===== src/rtl/cam_pkg.sv =====
// Shared CAM definitions: default geometry and the match-line pair encoding.
package cam_pkg;

  localparam int unsigned CAM_WIDTH     = 32;
  localparam int unsigned CAM_NUM_WORDS = 16;

  // Offsets of the two lines that describe word bit i on the search bus.
  localparam int unsigned BIT_ONE  = 0;  // line 2i: bit i must be 1
  localparam int unsigned BIT_ZERO = 1;  // line 2i+1: bit i must be 0

  // Build search lines from a comparand and a care mask (0 = don't-care).
  function automatic logic [2*CAM_WIDTH-1:0] ml_encode(
    input logic [CAM_WIDTH-1:0] comparand,
    input logic [CAM_WIDTH-1:0] care
  );
    logic [2*CAM_WIDTH-1:0] ml;
    ml = '0;
    for (int i = 0; i < int'(CAM_WIDTH); i++) begin
      ml[2*i+int'(BIT_ONE)]  = care[i] & comparand[i];
      ml[2*i+int'(BIT_ZERO)] = care[i] & ~comparand[i];
    end
    return ml;
  endfunction

endpackage


===== src/rtl/cam_priority_encoder.sv =====
// Lowest-index-first responder resolution over a tag vector.
module cam_priority_encoder #(
  parameter int unsigned NUM_WORDS = 16,
  parameter int unsigned ADDR_W    = $clog2(NUM_WORDS)
) (
  input  logic [NUM_WORDS-1:0] i_tags,
  output logic                 o_any_resp,
  output logic [ADDR_W-1:0]    o_first_addr
);

  // Scan from the top down so the last hit written is the lowest index.
  always_comb begin
    o_first_addr = '0;
    for (int i = int'(NUM_WORDS) - 1; i >= 0; i--) begin
      if (i_tags[i]) o_first_addr = ADDR_W'(i);
    end
  end

  assign o_any_resp = |i_tags;

endmodule


===== src/rtl/cam_word_array.sv =====
// CAM word storage with parallel ternary match, tag latching, responder
// resolution, addressed writes and masked multi-writes to tagged words.
module cam_word_array
  import cam_pkg::*;
#(
  parameter  int unsigned NUM_WORDS = CAM_NUM_WORDS,
  parameter  int unsigned WIDTH     = CAM_WIDTH,
  localparam int unsigned ADDR_W    = $clog2(NUM_WORDS)
) (
  input  logic                 clk,
  input  logic                 reset_n,
  input  logic [2*WIDTH-1:0]   match_lines,
  input  logic                 search_en,
  input  logic                 wr_en,
  input  logic                 wr_multi,
  input  logic [ADDR_W-1:0]    wr_addr,
  input  logic [WIDTH-1:0]     wr_data,
  input  logic [WIDTH-1:0]     wr_mask,
  input  logic                 step,
  output logic [NUM_WORDS-1:0] tags,
  output logic                 any_resp,
  output logic [ADDR_W-1:0]    first_addr,
  output logic [WIDTH-1:0]     rd_data
);

  logic [WIDTH-1:0]     r_word [NUM_WORDS];
  logic [NUM_WORDS-1:0] r_valid;
  logic [NUM_WORDS-1:0] r_tags;

  logic [WIDTH-1:0]     w_need_one;
  logic [WIDTH-1:0]     w_need_zero;
  logic [NUM_WORDS-1:0] w_match;
  logic                 w_addr_ok;
  logic [NUM_WORDS-1:0] w_addr_sel;
  logic [NUM_WORDS-1:0] w_wr_sel;
  logic                 w_any_resp;
  logic [ADDR_W-1:0]    w_first_addr;
  logic [NUM_WORDS-1:0] w_first_onehot;

  // Split the search bus into per-bit "must be 1" and "must be 0" vectors.
  always_comb begin
    w_need_one  = '0;
    w_need_zero = '0;
    for (int i = 0; i < int'(WIDTH); i++) begin
      w_need_one[i]  = match_lines[2*i+int'(BIT_ONE)];
      w_need_zero[i] = match_lines[2*i+int'(BIT_ZERO)];
    end
  end

  // Parallel compare: a word matches when valid and no constrained bit disagrees.
  always_comb begin
    w_match = '0;
    for (int w = 0; w < int'(NUM_WORDS); w++) begin
      w_match[w] = r_valid[w] &
                   ~(|((w_need_one & ~r_word[w]) | (w_need_zero & r_word[w])));
    end
  end

  // Write target selection: one addressed word, or every currently tagged word.
  always_comb begin
    w_addr_ok  = 32'(wr_addr) < NUM_WORDS;
    w_addr_sel = '0;
    for (int w = 0; w < int'(NUM_WORDS); w++) begin
      w_addr_sel[w] = wr_en & ~wr_multi & w_addr_ok & (wr_addr == ADDR_W'(w));
    end
    w_wr_sel = w_addr_sel | ({NUM_WORDS{wr_en & wr_multi}} & r_tags);
  end

  // Word storage and valid bits; masked update keeps unselected bits.
  always_ff @(posedge clk or negedge reset_n) begin
    if (!reset_n) begin
      for (int w = 0; w < int'(NUM_WORDS); w++) r_word[w] <= '0;
      r_valid <= '0;
    end else begin
      for (int w = 0; w < int'(NUM_WORDS); w++) begin
        if (w_wr_sel[w]) r_word[w] <= (r_word[w] & ~wr_mask) | (wr_data & wr_mask);
      end
      r_valid <= r_valid | w_addr_sel;
    end
  end

  cam_priority_encoder #(
    .NUM_WORDS (NUM_WORDS),
    .ADDR_W    (ADDR_W)
  ) u_prio (
    .i_tags       (r_tags),
    .o_any_resp   (w_any_resp),
    .o_first_addr (w_first_addr)
  );

  assign w_first_onehot = NUM_WORDS'(w_any_resp) << w_first_addr;

  // Tag register: a search reloads all tags and overrides a step clear.
  always_ff @(posedge clk or negedge reset_n) begin
    if (!reset_n) begin
      r_tags <= '0;
    end else if (search_en) begin
      r_tags <= w_match;
    end else if (step) begin
      r_tags <= r_tags & ~w_first_onehot;
    end
  end

  assign tags       = r_tags;
  assign any_resp   = w_any_resp;
  assign first_addr = w_first_addr;
  assign rd_data    = w_any_resp ? r_word[w_first_addr] : '0;

endmodule

===== config.mk =====
export PLATFORM = ihp-sg13g2
export DESIGN_NAME = cam_word_array
export DESIGN_NICKNAME = d
export VERILOG_FILES = /design/src/rtl/cam_pkg.sv /design/src/rtl/cam_priority_encoder.sv /design/src/rtl/cam_word_array.sv
export SDC_FILE = /design/constraint.sdc
export NUM_CORES = 2
export LEC_CHECK = 0
export BUFFER_PORTS_ARGS = -buffer_cell sg13g2_buf_1
export CAP_MARGIN = 20
export CORE_ASPECT_RATIO = 0.75
export CORE_MARGIN = 30
export CORE_UTILIZATION = 45
export DETAILED_ROUTE_END_ITERATION = 8
export PLACE_DENSITY = 0.6
export SETUP_SLACK_MARGIN = 0.02
export SYNTH_ARGS = -nofsm -noshare
export SYNTH_HDL_FRONTEND = slang
export SYNTH_SLANG_ARGS = --single-unit
export TNS_END_PERCENT = 100

===== constraint.sdc =====
create_clock -name clk -period 2.3 [get_ports clk]
set_clock_uncertainty 0.1 [all_clocks]
set_input_delay 0.115 -clock clk [delete_from_list [all_inputs] [get_ports clk]]
set_output_delay 0.115 -clock clk [all_outputs]
set_load 0.01 [all_outputs]

==> metrics.md <==
| Metric | Value |
|---|---|
| Status | finished with violations |
| Failing checks | max-fanout violations, negative setup slack |
| Die W | 487 µm |
| Reg2Reg Setup Slack | 0.15 ns |
| Fin crit share | 110% |
| Metal4 WL | 35200 µm |
| PnR worst setup slack | -0.236 ns |
| Unique masters post-synth | 36 |
| IO Pins | 191 |
| HP Class | in2reg |
| Fin. Hold Viols | 0 |
| Starting Density | 45.5% |
| Fmax achieved | 0.394 GHz |
| Metal3 wire length | 123000 µm |
| Layout area overhead | 18.8% |
| Crit-path slowest cell | nand3_1 |
| DRT Wirelength | 264000 µm |
| R2R depth | 8 |
| Synth area leader | dfrbpq_1 |
| Non-Filler Instances | 4336 |
| Tapcell count | 0 |
| Post-route minimum period | 2.54 ns |
| Crit path DAT | 2.32 ns |
| Mapped Cells | 3630 |
| Initial antenna violation count | 10 |
| Worst-path fanout max | 4 |
| ANT nets after route | 0 |
| Pwr/cell area | 393 nW/µm² |
| Leakage | 4380 nW |
| Crit Path Category | reg2out |
| RSZ-0062 raised after global routing | true |
| Worst setup EP type | output pin |
| Metal4 Use GR | 3.94% |
| # Max-Cap Violations | 0 |
| Worst r2r dst | tags[5] |
| Cts bufs inserted | 85 |
| Clk buf depth | 3 |
| Average wire per standard cell | 60.8 µm |
| Avg Cell Area, Syn | 17.0 µm² |
| Clk pin slew, worst setup/hold paths | 0.02 ns |
| Share of layout cells above drive strength 1 | 8.50% |
| Nets@finish | 4459 |
| Global route overflow | 0 |
| Grt Metal2 use | 32.6% |
| Worst Hold Launch | wr_mask[30] |
| YS warnings | 1 |
| Seq cells post-synth | 544 |
| Hold Path Depth | 3 |
| Power, Total | 28.8 mW |
| Crit-path cells | or2_1, nor2b_2, nor2b_2, o21ai_1, buf_8, buf_16, buf_2, buf_8, mux4_1, a22oi_1, nand3_1, buf_2 |
| Cell Area, Synth | 61600 µm² |
| Final setup fails | 32 |
| Finished Core Util | 54.0% |
| Synth area leaders | dfrbpq_1 (43%), mux2_1 (19%), nand2_1 (7.1%) |
| Wire length of the first global-routing pass | 343000 µm |
| DRC | 0 |
| Post-layout instance area | 73200 µm² |
| Crit path largest cell delay | 0.30 ns |
| Worst skew pair latency | 0.36 ns |
| Grt peak-use layer | Metal2 |
| Drt first pass iters | 5 |
| Max-slew violation count | 0 |
| DIE AREA | 185000 µm² |
| Depth of the CTS H-tree | 4 |
| Via count | 35244 |
| Number of global-route vias before repair | 33022 |
| Post-Place Cells | 4080 |
| Chip Height | 380 µm |
| Via/cell ratio | 8.13 |
| DP HPWL | 219000 µm |
| Peak VDD IR | 7.87 mV |
| Setup crit start kind | flop |
| Root buffer cell | buf_16 |
| Metal3 Resource Use GR | 31.3% |
| Worst Max-Slew Pin Slew | 0.535 ns |
| Synth Flop Type | dfrbpq_1 |
| Core Rows | 84 |
| Post-synth top area share | 43.3% |
| Syn nets | 3768 |
| CTS tree | done |
| GPL Wtd Cong | 0.831 |
| Wire length on Metal2 | 87500 µm |
| IO buf count | 190 |
| Required time worst endpoint | 2.09 ns |
| Post-DP Area | 65000 µm² |
| CORE AREA | 135000 µm² |
| GRT Util Overall | 17.8% |
| Largest net degree at the start of global routing | 17 |
| Seq/Total Area, Yosys | 43.3% |
| Worst slew margin | 78.7% |
| Hold Path Sink | r_word[446] |
| Num Clock Sinks | 544 |
| Max-fanout violation count | 1 |
| Starting DRC count in detailed routing | 4962 |
| Reg2reg start | r_word[324] |
==> how the worst max path moves through the flow <==
stage	start	to	slack (ns)	cells after the start
final	tags[13]	rd_data[14]	-0.24	12
after floorplan	tags[9]	rd_data[12]	0.71	12
after global routing	tags[13]	rd_data[3]	-0.30	11
after detailed placement	tags[9]	rd_data[17]	-0.08	12
after global placement	tags[9]	rd_data[17]	-0.06	12
after CTS	tags[14]	rd_data[0]	-0.31	12
==> cell usage in the layout (no fill, tap or decap), drive strengths merged <==
master	instances
a21o	14
a21oi	12
a221oi	42
a22oi	385
and2	5
and3	1
and4	4
antennanp	5
buf	1018
dfrbpq	544
dlygate4sd3	89
inv	264
mux2	636
mux4	64
nand2	606
nand2b	140
nand3	49
nand3b	4
nand4	110
nor2	27
nor2b	53
nor3	9
nor4	48
o21ai	182
or2	24
or4	1
==> synthesized netlist by cell type (6+ instances only) <==
master	instances
nor2b_1	50
nor4_1	46
nor2_2	6
a21o_1	14
buf_8	9
o21ai_1	182
inv_1	260
buf_4	38
nand3_1	49
mux4_1	64
buf_16	6
buf_2	74
nor3_1	8
nand2_1	604
buf_1	279
a21oi_1	11
mux2_1	636
a22oi_1	385
nor2_1	21
dfrbpq_1	544
nand4_1	110
or2_1	24
a221oi_1	42
nand2b_1	140
==> state kept, by name, indices dropped and copies added (netlist names) <==
| name | flops |
|---|---|
| tags | 16 |
| r_word | 512 |
| r_valid | 16 |
==> logic make-up after synthesis <==
group	after synthesis	synth area share, %
simple gates	1081	14.7
compound gates	635	10.9
buf+inv	670	8.41
flops	544	43.3
mux	700	22.7
==> timing repair <==
| item | 4_1_cts | 5_1_grt |
|---|---|---|
| pin swaps | 31 | 55 |
| endpoints found under the setup margin | 32 | 35 |
| setup buffers | 35 | 32 |
| hold buffers | 89 | 0 |
| resized for setup | 109 | 113 |
| endpoints found under the hold margin | 265 | 0 |
==> stage by stage <==
| step | setup slack, ns | TNS, ns | hold WS [ns] |
|---|---|---|---|
| after CTS | -0.306 | -5.99 | 0.0199 |
| after global routing | -0.304 | -7.87 | 0.00515 |
| after floorplan | 0.708 | 0 | 0.112 |
| after global placement | -0.0603 | -0.0603 | 0.226 |
| after detailed placement | -0.0781 | -0.0781 | 0.228 |
| final | -0.236 | -3.36 | 0.0796 |
==> power by group <==
group          total, mW  switching [mW]  internal (mW)
combinational       3.21            1.72           1.49
clock               9.24            3.12           6.12
sequential          16.3            1.85           14.5
==> worst max-delay path: cells and delay by family, from the launching register on <==
kind / cells / cell delay, ns
flops: 1 / 0.20
compound gates: 2 / 0.30
mux: 1 / 0.28
simple gates: 4 / 0.59
buf+inv: 5 / 0.59
==> final cells by class <==
| type | count | area [µm²] |
|---|---|---|
| diodes | 5 | 27.2 |
| fillers | 7395 | 62300 |
| multi-input cells | 2416 | 29800 |
| clock buffers | 97 | 4400 |
| flip-flops and latches | 544 | 26700 |
| repair buffers | 1010 | 10900 |
| inverters | 264 | 1450 |
==> metal layers <==
metal   part of all wire, %  vias up
Metal1                    -    14689
Metal2                   33    16182
Metal3                   47     3485
Metal4                   13      888
Metal5                  6.7        -
Power figures use the tool's default switching activity.
